File: src/rtl/chan_scan_capture.sv
// Multi-channel capture registers with a valid/ready scan engine.
// A pass walks channels 0..N_CH-1, emitting each (or only dirty ones) and
// recording every accepted word in a snapshot vector.
module chan_scan_capture #(
   parameter int N_CH       = 8,
   parameter int W          = 1,
   parameter int DIRTY_ONLY = 0,
   localparam int IW        = $clog2(N_CH)
) (
   input  logic                 i_clk,
   input  logic                 i_arst,
   input  logic                 i_en,
   input  logic [N_CH-1:0]      i_ch_valid,
   input  logic [N_CH*W-1:0]    i_ch_data,
   input  logic                 i_scan_start,
   input  logic                 i_ready,
   output logic                 o_valid,
   output logic [IW-1:0]        o_ch_idx,
   output logic [W-1:0]         o_data,
   output logic                 o_busy,
   output logic                 o_done,
   output logic [N_CH*W-1:0]    o_snapshot
);

   // Output stream: o_valid rises with o_ch_idx/o_data; all three hold
   // steady until the cycle where o_valid && i_ready, which is the transfer.

   typedef enum logic [1:0] {
      S_IDLE = 2'd0,
      S_SCAN = 2'd1,
      S_DONE = 2'd2
   } state_t;

   localparam logic [IW-1:0] LAST_IDX = IW'(N_CH - 1);

   state_t              state_q, state_d;
   logic [IW-1:0]       idx_q, idx_d;
   logic [W-1:0]        cap_q [N_CH];
   logic [W-1:0]        cap_d [N_CH];
   logic [N_CH-1:0]     dirty_q, dirty_d;
   logic                valid_q, valid_d;
   logic [IW-1:0]       ch_idx_q, ch_idx_d;
   logic [W-1:0]        data_q, data_d;
   logic [N_CH*W-1:0]   snap_q, snap_d;
   logic                eligible;

   assign eligible = (DIRTY_ONLY == 0) || dirty_q[idx_q];

   always_comb begin
      state_d  = state_q;
      idx_d    = idx_q;
      cap_d    = cap_q;
      dirty_d  = dirty_q;
      valid_d  = valid_q;
      ch_idx_d = ch_idx_q;
      data_d   = data_q;
      snap_d   = snap_q;

      case (state_q)
         S_IDLE: begin
            if (i_scan_start) begin
               state_d = S_SCAN;
               idx_d   = '0;
            end
         end

         S_SCAN: begin
            if (!valid_q) begin
               if (eligible) begin
                  data_d          = cap_q[idx_q];
                  ch_idx_d        = idx_q;
                  valid_d         = 1'b1;
                  dirty_d[idx_q]  = 1'b0;
               end else if (idx_q == LAST_IDX) begin
                  state_d = S_DONE;
               end else begin
                  idx_d = idx_q + 1'b1;
               end
            end else if (i_ready) begin
               snap_d[int'(idx_q)*W +: W] = data_q;
               valid_d = 1'b0;
               if (idx_q == LAST_IDX) begin
                  state_d = S_DONE;
               end else begin
                  idx_d = idx_q + 1'b1;
               end
            end
         end

         S_DONE: begin
            state_d = S_IDLE;
            idx_d   = '0;
         end

         default: begin
            state_d = S_IDLE;
            idx_d   = '0;
         end
      endcase

      // Capture is applied last so a same-cycle capture overrides the
      // dirty clear made when the channel is loaded for emission.
      for (int c = 0; c < N_CH; c++) begin
         if (i_en && i_ch_valid[c]) begin
            if ((DIRTY_ONLY == 0) || (i_ch_data[c*W +: W] != cap_q[c])) begin
               dirty_d[c] = 1'b1;
            end
            cap_d[c] = i_ch_data[c*W +: W];
         end
      end
   end

   always_ff @(posedge i_clk or posedge i_arst) begin
      if (i_arst) begin
         state_q  <= S_IDLE;
         idx_q    <= '0;
         cap_q    <= '{default: '0};
         dirty_q  <= '0;
         valid_q  <= 1'b0;
         ch_idx_q <= '0;
         data_q   <= '0;
         snap_q   <= '0;
      end else begin
         state_q  <= state_d;
         idx_q    <= idx_d;
         cap_q    <= cap_d;
         dirty_q  <= dirty_d;
         valid_q  <= valid_d;
         ch_idx_q <= ch_idx_d;
         data_q   <= data_d;
         snap_q   <= snap_d;
      end
   end

   assign o_valid    = valid_q;
   assign o_ch_idx   = ch_idx_q;
   assign o_data     = data_q;
   assign o_busy     = (state_q != S_IDLE);
   assign o_done     = (state_q == S_DONE);
   assign o_snapshot = snap_q;

endmodule

File: config.mk
export PLATFORM = ihp-sg13g2
export DESIGN_NAME = chan_scan_capture
export DESIGN_NICKNAME = d
export VERILOG_FILES = /design/src/rtl/chan_scan_capture.sv
export SDC_FILE = /design/constraint.sdc
export NUM_CORES = 1
export LEC_CHECK = 0
export ABC_CLOCK_PERIOD_IN_PS = 1100
export BUFFER_PORTS_ARGS = -buffer_cell sg13g2_buf_4
export CELL_PAD_IN_SITES_DETAIL_PLACEMENT = 0
export CELL_PAD_IN_SITES_GLOBAL_PLACEMENT = 1
export CORE_ASPECT_RATIO = 1.1
export CORE_MARGIN = 20
export CORE_UTILIZATION = 42
export CTS_CLUSTER_SIZE = 4
export DETAILED_ROUTE_END_ITERATION = 8
export PLACE_DENSITY_LB_ADDON = 0.1
export SYNTH_ARGS = -nofsm -noshare
export SYNTH_HDL_FRONTEND = slang
export SYNTH_SLANG_ARGS = --single-unit
File: constraint.sdc
create_clock -name i_clk -period 1.1 [get_ports i_clk]
set_input_delay 0.165 -clock i_clk [delete_from_list [all_inputs] [get_ports i_clk]]
set_output_delay 0.165 -clock i_clk [all_outputs]
set_load 0.1 [all_outputs]
==> flow_summary.toml, run 1 <==
[synthesis]
synth_top_cell_area_share = 0.565
yosysSeqAreaShare = 0.565
synth_fp_nets = 134
synth_area_leaders = "dfrbpq_1, mux2_1, nand2_1, nand3_1, nor2_1"
ys_seq_elements = 26
avgSynthCellArea_um2 = 19.9
post-synth-top-count-cell = "dfrbpq_1"
dominantRegCellSynth = "dfrbpq_1"
synth_commonest_cells = "dfrbpq_1, mux2_1, nand2_1, inv_1, nor2_1"
synth.distinct_cells = 25
postSynthCellCount = 113
yosys.area.top_type = "dfrbpq_1"
syn-cell-area_um2 = 2250
ys_warn_count = 1

[placed_design]
place_ws_ps = 153
portBuffers = 35
dp.cells = 154
place_hpwl_mm = 3.18
finalWeightedCongestion = 0.549

[cells_and_area]
nFillCells = 256
syn2layout_area_growth_pct = 28.3
diodes = 0
drive_gt1_frac = 0.304
fin_cells = 161
seq_area_um2 = 1280
fin_nets = 182
multi_input_area_um2 = 909
fin_util = 0.579

[global_route]
grt-ovfl-total = 0
metal3_usage = 0.0721
gr-usage-metal2 = 0.113
busiest_layer = "Metal2"
antenna_found_initial = 0
grt_pass1_wl_mm = 6.39
grt_max_degree = 9
grtUsageTotal = 0.0450
grt_pass1_vias = 997
metal4_usage = 0

[timing]
fmax_mhz = 1040
slew_violations = 0
drv_fanout = 0
finalClockSkew_ps = 2.93
relSlewSlack = 0.919
tns_ps = 0
rsz0062_at_grt = "no"
period_share = 0.872
worstMarginPinSlew_ps = 204
hold_viol = 0
setup_viol = 0
setup_ws_ps = 141
period_needed_ps = 959

[floorplanning]
core-area_um2 = 5000
tap_cells = 0
die_w_um = 110
die_area_um2 = 12800
initial_utilization = 0.451
row_count = 19
io_pins = 36
die_h_um = 117

[min_path]
hold_path_class = "primary input to flop"
hold-path-cell-count = 2

[drt]
via_per_inst = 5.69
wirelength_mm = 3.78
wl_per_cell_um = 23.5
final_antenna_net_count = 0
drc = 0
vias = 916
drtPass1Iterations = 4
drt_iter0_drc = 46

[setup_path]
critical_path_class = "flop to flop"
endpoint_kind = "flop"
cp.arrival_ps = 1040
critPathRequiredTime_ps = 1180
crit_fanout = 8
critPathLaunchType = "flop"
rr_worst_depth = 4

[clock_tree]
cts_sinks = 26
post_cts_resized = 0
clock_tree.buffer_depth = 2
cts_hold_buf = 0
worstSkewPairLatency_ps = 190
root_buffer = "buf_4"
cts_setup_buffers = 0
cts_tree = "built"
numCtsBuffers = 5
cts.htree.levels = 2
cts.clk_slew.worst_paths_ps = 50

[power_and_ir_drop]
leakagePower_uw = 0.155
finalPower_uw = 4070
p_per_area_nw_per_um2 = 1410
ir_worst_vdd_mv = 6.33

[job]
max_cap_violations = 0

[status]
status = "finished, final reports clean"
==> where the power goes <==
group	total, µW	internal [µW]	switching [µW]
Combinational	1830	629	1200
Clock	361	173	187
Sequential	1880	1720	153
Total	4070	2530	1540
==> area by class of cell <==
type | instances | area share
clock buffer | 5 | 0.0251
clock inverter | 2 | 0.00376
inverter | 6 | 0.0113
multi-input combinational | 78 | 0.314
sequential | 26 | 0.441
timing repair buffer | 44 | 0.205
==> registers in the layout, indices dropped and copies added, names as in the netlist <==
register / count
idx_q: 3
o_valid: 1
o_snapshot: 8
cap_q: 8
o_ch_idx: 3
state_q: 2
o_data: 1
==> cells by family after synthesis <==
family          synth area share
mux                        0.177
compound gates            0.0435
flops                      0.565
buf+inv                   0.0314
simple gates               0.183
==> path summary, 6_finish.rpt <==
kind                       slack [ps]                   endpoint              startpoint
min                               160       cap_q[5]$_DFFE_PP0P_            i_ch_data[2]
max reg2reg                       140  o_snapshot[6]$_DFFE_PP0P_  state_q[1]$_DFFE_PP0P_
min reg2reg                       320       cap_q[1]$_DFFE_PP0P_    cap_q[1]$_DFFE_PP0P_
max in group asynchronous         550  o_snapshot[6]$_DFFE_PP0P_                  i_arst
max                               140  o_snapshot[6]$_DFFE_PP0P_  state_q[1]$_DFFE_PP0P_
min in group asynchronous         250       cap_q[2]$_DFFE_PP0P_                  i_arst
==> stage by stage <==
stage	hold WS [ps]	instance area (µm²)
2_1_floorplan	286	2260
3_3_place_gp	311	2810
3_5_place_dp	311	2810
4_1_cts	154	2890
5_1_grt	145	2890
6_report	159	2890
==> layer usage <==
layer,vias to the layer above,wire length [µm]
Metal1,506,-
Metal2,392,1970
Metal3,18,1750
Metal4,0,58
Metal5,-,0
==> critical path, cell delays in order (launching register included) <==
cell	delay [ps]
dfrbpq_1	230
nand2b_2	190
nor2_2	120
nand4_1	150
mux2_1	150
==> placed cells by master, fill, tap and decap left out, types with 2 or more instances in the layout <==
cell,instances
nand3_1,5
dfrbpq_1,25
mux2_1,22
nor3_1,4
nand2b_2,2
o21ai_1,4
buf_1,7
nor2_1,6
and2_1,2
nand2b_1,2
nand2_1,14
a21oi_1,4
inv_1,8
buf_4,40
nor2b_1,3
Note: power is estimated with default switching activity, not from simulation.
==> run 2, diff against run 1 <==
--- a/config.mk
+++ b/config.mk
@@ -5,13 +5,13 @@
 export SDC_FILE = /design/constraint.sdc
 export NUM_CORES = 1
 export LEC_CHECK = 0
+export ABC_AREA = 1
 export ABC_CLOCK_PERIOD_IN_PS = 1100
 export BUFFER_PORTS_ARGS = -buffer_cell sg13g2_buf_4
 export CELL_PAD_IN_SITES_DETAIL_PLACEMENT = 0
 export CELL_PAD_IN_SITES_GLOBAL_PLACEMENT = 1
 export CORE_ASPECT_RATIO = 1.1
-export CORE_MARGIN = 20
-export CORE_UTILIZATION = 42
+export CORE_UTILIZATION = 40
 export CTS_CLUSTER_SIZE = 4
 export DETAILED_ROUTE_END_ITERATION = 8
 export PLACE_DENSITY_LB_ADDON = 0.1
==> run 2 against run 1 <==
Die area fell by 6.2%. Via count rose by 15%. First-iteration DRC count rose by 11%. Total power fell by 2.8%. Clock skew rose by 1.8 ps.
==> flow_summary.toml, run 2 <==
[timing]
slew_violations = 0
tns_ps = 0
period_needed_ps = 987
relSlewSlack = 0.914
worstMarginPinSlew_ps = 215
fmax_mhz = 1010
finalClockSkew_ps = 4.68
setup_ws_ps = 113
hold_viol = 0
rsz0062_at_grt = "no"
setup_viol = 0
period_share = 0.898
drv_fanout = 0

[cells_and_area]
syn2layout_area_growth_pct = 29.0
fin_nets = 213
layout_common_cells = "buf_4, nand2_1, dfrbpq_1"
design_area_um2 = 2880
diodes = 0
drive_gt1_frac = 0.266
nFillCells = 319
fin_cells = 192
layout_commonest_cell = "buf_4"

[synthesis]
synth_commonest_cells = "nand2_1, dfrbpq_1, nor2_1, inv_1, a21oi_1"
synth_fp_nets = 165
synth-compound-area-share = 0.0903
synth_xor_area_frac = 0
syn-cell-area_um2 = 2230
ys_warn_count = 1
synth.distinct_cells = 17
synth_top_cell_area_share = 0.571
synth_comb_area_leader = "simple AND/OR/NAND/NOR gates"
synth_mux_area_frac = 0.0244
postSynthCellCount = 144
yosysSeqAreaShare = 0.571
post-synth-top-count-cell = "nand2_1"
avgSynthCellArea_um2 = 15.5
yosys.area.top_type = "dfrbpq_1"
ys_seq_elements = 26
synth_area_leaders = "dfrbpq_1, nand2_1, nor2_1, a21oi_1, nand3_1"
dominantRegCellSynth = "dfrbpq_1"
synthSimpleGateAreaFrac = 0.259

[power_and_ir_drop]
finalPower_uw = 3950
p_per_area_nw_per_um2 = 1370
leakagePower_uw = 0.168
ir_worst_vdd_mv = 10.1

[clock_tree]
worstSkewPairLatency_ps = 190
clock_tree.buffer_depth = 2
cts.htree.levels = 2
cts.clk_slew.worst_paths_ps = 50
cts_sinks = 26
numCtsBuffers = 5
root_buffer = "buf_4"
cts_tree = "built"

[floorplanning]
tap_cells = 0
io_pins = 36
core-area_um2 = 5330
die_h_um = 113
row_count = 20
initial_utilization = 0.418
die_area_um2 = 12000
die_w_um = 106

[drt]
vias = 1056
drtPass1Iterations = 4
final_antenna_net_count = 0
wirelength_mm = 4.10
drc = 0
wl_per_cell_um = 21.3
via_per_inst = 5.50
drt_iter0_drc = 51

[placed_design]
dp.cells = 184
place_hpwl_mm = 3.25
placed_area_um2 = 2780
finalWeightedCongestion = 0.548
place_ws_ps = 126
portBuffers = 35

[global_route]
grtUsageTotal = 0.0526
grt_pass1_vias = 1122
grt_pass1_wl_mm = 6.73
antenna_found_initial = 0
grt-ovfl-total = 0
grt_max_degree = 9

[setup_path]
crit_chain = "nand2_1, nor2_1, nand2_1, nand2_1, nand2_1, nand2_1"
slowest_stage = "dfrbpq_1"
critPathLaunchType = "flop"
endpoint_kind = "flop"
critPathRequiredTime_ps = 1180
max_stage_delay_ps = 260
critical_path_class = "flop to flop"
path_common_cell = "nand2_1"
crit_fanout = 7
cp.arrival_ps = 1070

[job]
max_cap_violations = 0

[status]
status = "finished, final reports clean"

[min_path]
hold_path_class = "primary input to flop"
==> run 2: cell count changes after synthesis, sizes merged, moves of 4 or more <==
cell   previous run  this run
nor2              7        24
inv               6        19
nand2            15        28
o21ai             4         8
mux2             22         3
nand3             5        12
a21oi             4        13
==> run 2: metrics by stage <==
stage	util	hold slack, ps
floorplan	-	269
CTS	0.537	136
global placement	0.521	280
detailed placement	0.521	285
finish	0.539	144
global route	0.539	132
==> run 2: final timing paths <==
kind                                      start  cells after the start                         to  slack, ps
max in group asynchronous                i_arst                      3  o_snapshot[4]$_DFFE_PP0P_        540
hold / removal                     i_ch_data[3]                      3       cap_q[4]$_DFFE_PP0P_        140
hold reg to reg            cap_q[4]$_DFFE_PP0P_                      2       cap_q[4]$_DFFE_PP0P_        290
setup reg to reg           idx_q[0]$_DFFE_PP0P_                      6       idx_q[1]$_DFFE_PP0P_        110
setup / recovery           idx_q[0]$_DFFE_PP0P_                      6       idx_q[1]$_DFFE_PP0P_        110
min in group asynchronous                i_arst                      2       idx_q[2]$_DFFE_PP0P_        350
==> run 2: layout make-up <==
type                    instances  area, µm²  area share
clock inverters                 2       10.9     0.00378
inverters                      19        114      0.0397
repair buffers                 42        572       0.199
multi-input cells              98        833       0.289
clock buffers                   5       72.6      0.0252
flip-flops and latches         26       1280       0.443
==> run 2: kinds of logic (layout without fill, tap and decap cells) <==
logic type / after synthesis / in the layout
AO/OA/AOI/OAI: 22 / 22
buffers and inverters: 20 / 68
flip-flops: 26 / 26
multiplexers: 3 / 3
AND/OR/NAND/NOR: 73 / 73
==> run 2: what timing repair did <==
action	4_1_cts	5_1_grt
resized for setup	0	0
setup buffers	0	1
hold buffers	0	0
endpoints found under the setup margin	0	2
==> run 2: critical path, delay by kind of cell (launching register included) <==
kind	cells	cell delay (ps)
simple gates	6	610
flops	1	260
==> run 2: power by group <==
part,switching [µW],internal [µW]
clock network,190,173
logic,1250,490
registers,143,1700
==> run 2: routing by layer <==
layer,track usage,routed length [µm]
Metal2,0.126,2030
Metal3,0.0887,1970
Metal4,0,105
Metal5,0,0
==> run 3, diff against run 2 <==
--- a/config.mk
+++ b/config.mk
@@ -8,10 +8,10 @@
 export ABC_AREA = 1
 export ABC_CLOCK_PERIOD_IN_PS = 1100
 export BUFFER_PORTS_ARGS = -buffer_cell sg13g2_buf_4
-export CELL_PAD_IN_SITES_DETAIL_PLACEMENT = 0
-export CELL_PAD_IN_SITES_GLOBAL_PLACEMENT = 1
+export CELL_PAD_IN_SITES_DETAIL_PLACEMENT = 1
+export CELL_PAD_IN_SITES_GLOBAL_PLACEMENT = 2
 export CORE_ASPECT_RATIO = 1.1
-export CORE_UTILIZATION = 40
+export CORE_UTILIZATION = 33
 export CTS_CLUSTER_SIZE = 4
 export DETAILED_ROUTE_END_ITERATION = 8
 export PLACE_DENSITY_LB_ADDON = 0.1
==> run 3 against run 2 <==
Clock power up 4%. Total power rose by 0.86%. Worst hold slack got worse by 3.3 ps. Final area rose by 0.44%. Global-route usage fell by 0.14 points. Highest routed layer unchanged.
==> flow_summary.toml, run 3 (same netlist as run 2, synthesis figures left out) <==
[status]
status = "finished, final reports clean"

[timing]
rsz0062_at_grt = "no"
setup_viol = 0
drv_fanout = 0
period_needed_ps = 955
hold_viol = 0
period_share = 0.868
finalClockSkew_ps = 2.14
relSlewSlack = 0.925
timing.hold.ws_ps = 140
fmax_mhz = 1050
tns_ps = 0
slew_violations = 0
worstMarginPinSlew_ps = 187

[setup_path]
critPathLaunchType = "flop"
endpoint_kind = "flop"
critPathRequiredTime_ps = 1180
crit_chain = "inv_4, nor2_2, nand3_1, buf_4, nor3_1, nor2_1, a21oi_1"
crit_fanout = 5
critical_path_class = "flop to flop"
max_stage_delay_ps = 210
timing.rr.start = "state_q[0]$_DFFE_PP0P_"
startpoint = "state_q[0]$_DFFE_PP0P_"
cp.arrival_ps = 1030
slowest_stage = "dfrbpq_1"

[clock_tree]
cts_tree = "built"
root_buffer = "buf_4"
numCtsBuffers = 5
cts_sinks = 26
cts.htree.levels = 2
clock_tree.buffer_depth = 2
cts.clk_slew.worst_paths_ps = 50
post_cts_resized = 0
worstSkewPairLatency_ps = 200

[floorplanning]
die_h_um = 121
io_pins = 36
die_area_um2 = 13700
tap_cells = 0
row_count = 22
initial_utilization = 0.345
die_w_um = 113
core-area_um2 = 6470

[placed_design]
place_hpwl_mm = 3.73
finalWeightedCongestion = 0.505
placed_area_um2 = 2790
portBuffers = 35

[min_path]
hold_start = "i_ch_data[2]"
hold_path_class = "primary input to flop"

[power_and_ir_drop]
leakagePower_uw = 0.220
ir_worst_vdd_mv = 8.11
p_per_area_nw_per_um2 = 1380
finalPower_uw = 3980

[cells_and_area]
design_area_um2 = 2890
drive_gt1_frac = 0.258
layout_common_cells = "buf_4, nand2_1, dfrbpq_1"
fin_nets = 215
layout_commonest_cell = "buf_4"
syn2layout_area_growth_pct = 29.6
diodes = 0
fin_util = 0.447

[global_route]
antenna_found_initial = 0
grt-ovfl-total = 0
grt_max_degree = 9
grt_pass1_vias = 1206
grtUsageTotal = 0.0512
grt_pass1_wl_mm = 7.59

[drt]
wl_per_cell_um = 23.3
via_per_inst = 5.55
vias = 1077
drtPass1Iterations = 4
final_antenna_net_count = 0
wirelength_mm = 4.52
drc = 0
drt_iter0_drc = 49

[job]
max_cap_violations = 0
run 3: metal layers:
metal	routed length, µm	share of wire	up-vias	track usage
Metal2	2370	0.52	478	0.125
Metal3	2100	0.46	8	0.0846
Metal5	0	0	-	0
Metal1	-	-	591	-
Metal4	59	0.013	0	0
run 3: power breakdown:
group,internal [µW],switching [µW],total (µW)
sequential,1700,140,1840
clock,174,206,380
combinational,494,1270,1760
run 3: timing repair:
action / in CTS / in global routing
hold buffers: 0 / 0
setup buffers: 0 / 1
setup endpoints to repair: 0 / 4
run 3: path summary, 6_finish.rpt:
| path | cells after the start | endpoint | slack [ps] |
|---|---|---|---|
| max | 7 | o_snapshot[2]$_DFFE_PP0P_ | 150 |
| min | 3 | cap_q[5]$_DFFE_PP0P_ | 140 |
| max reg2reg | 7 | o_snapshot[2]$_DFFE_PP0P_ | 150 |
| min reg2reg | 2 | cap_q[5]$_DFFE_PP0P_ | 290 |
| max in group asynchronous | 3 | o_valid$_DFFE_PP0P_ | 580 |
| min in group asynchronous | 2 | idx_q[1]$_DFFE_PP0P_ | 310 |
run 3: final cells by class:
cell class | count | area (µm²)
sequential | 26 | 1280
fill | 461 | 3580
clock inverter | 2 | 10.9
timing repair buffer | 44 | 584
clock buffer | 5 | 72.6
inverter | 19 | 114
multi-input combinational | 98 | 833
run 3: critical path, delay by kind of cell (launching register included):
family,cells,cell delay [ps]
AO/OA/AOI/OAI,1,60
AND/OR/NAND/NOR,4,420
buffers and inverters,2,150
flip-flops,1,210
run 3: metrics by stage:
step	cells	setup slack, ps
final	194	145
after global routing	194	43.1
after CTS	193	73.1
after detailed placement	186	99.2
after global placement	186	114
after floorplan	144	88.4
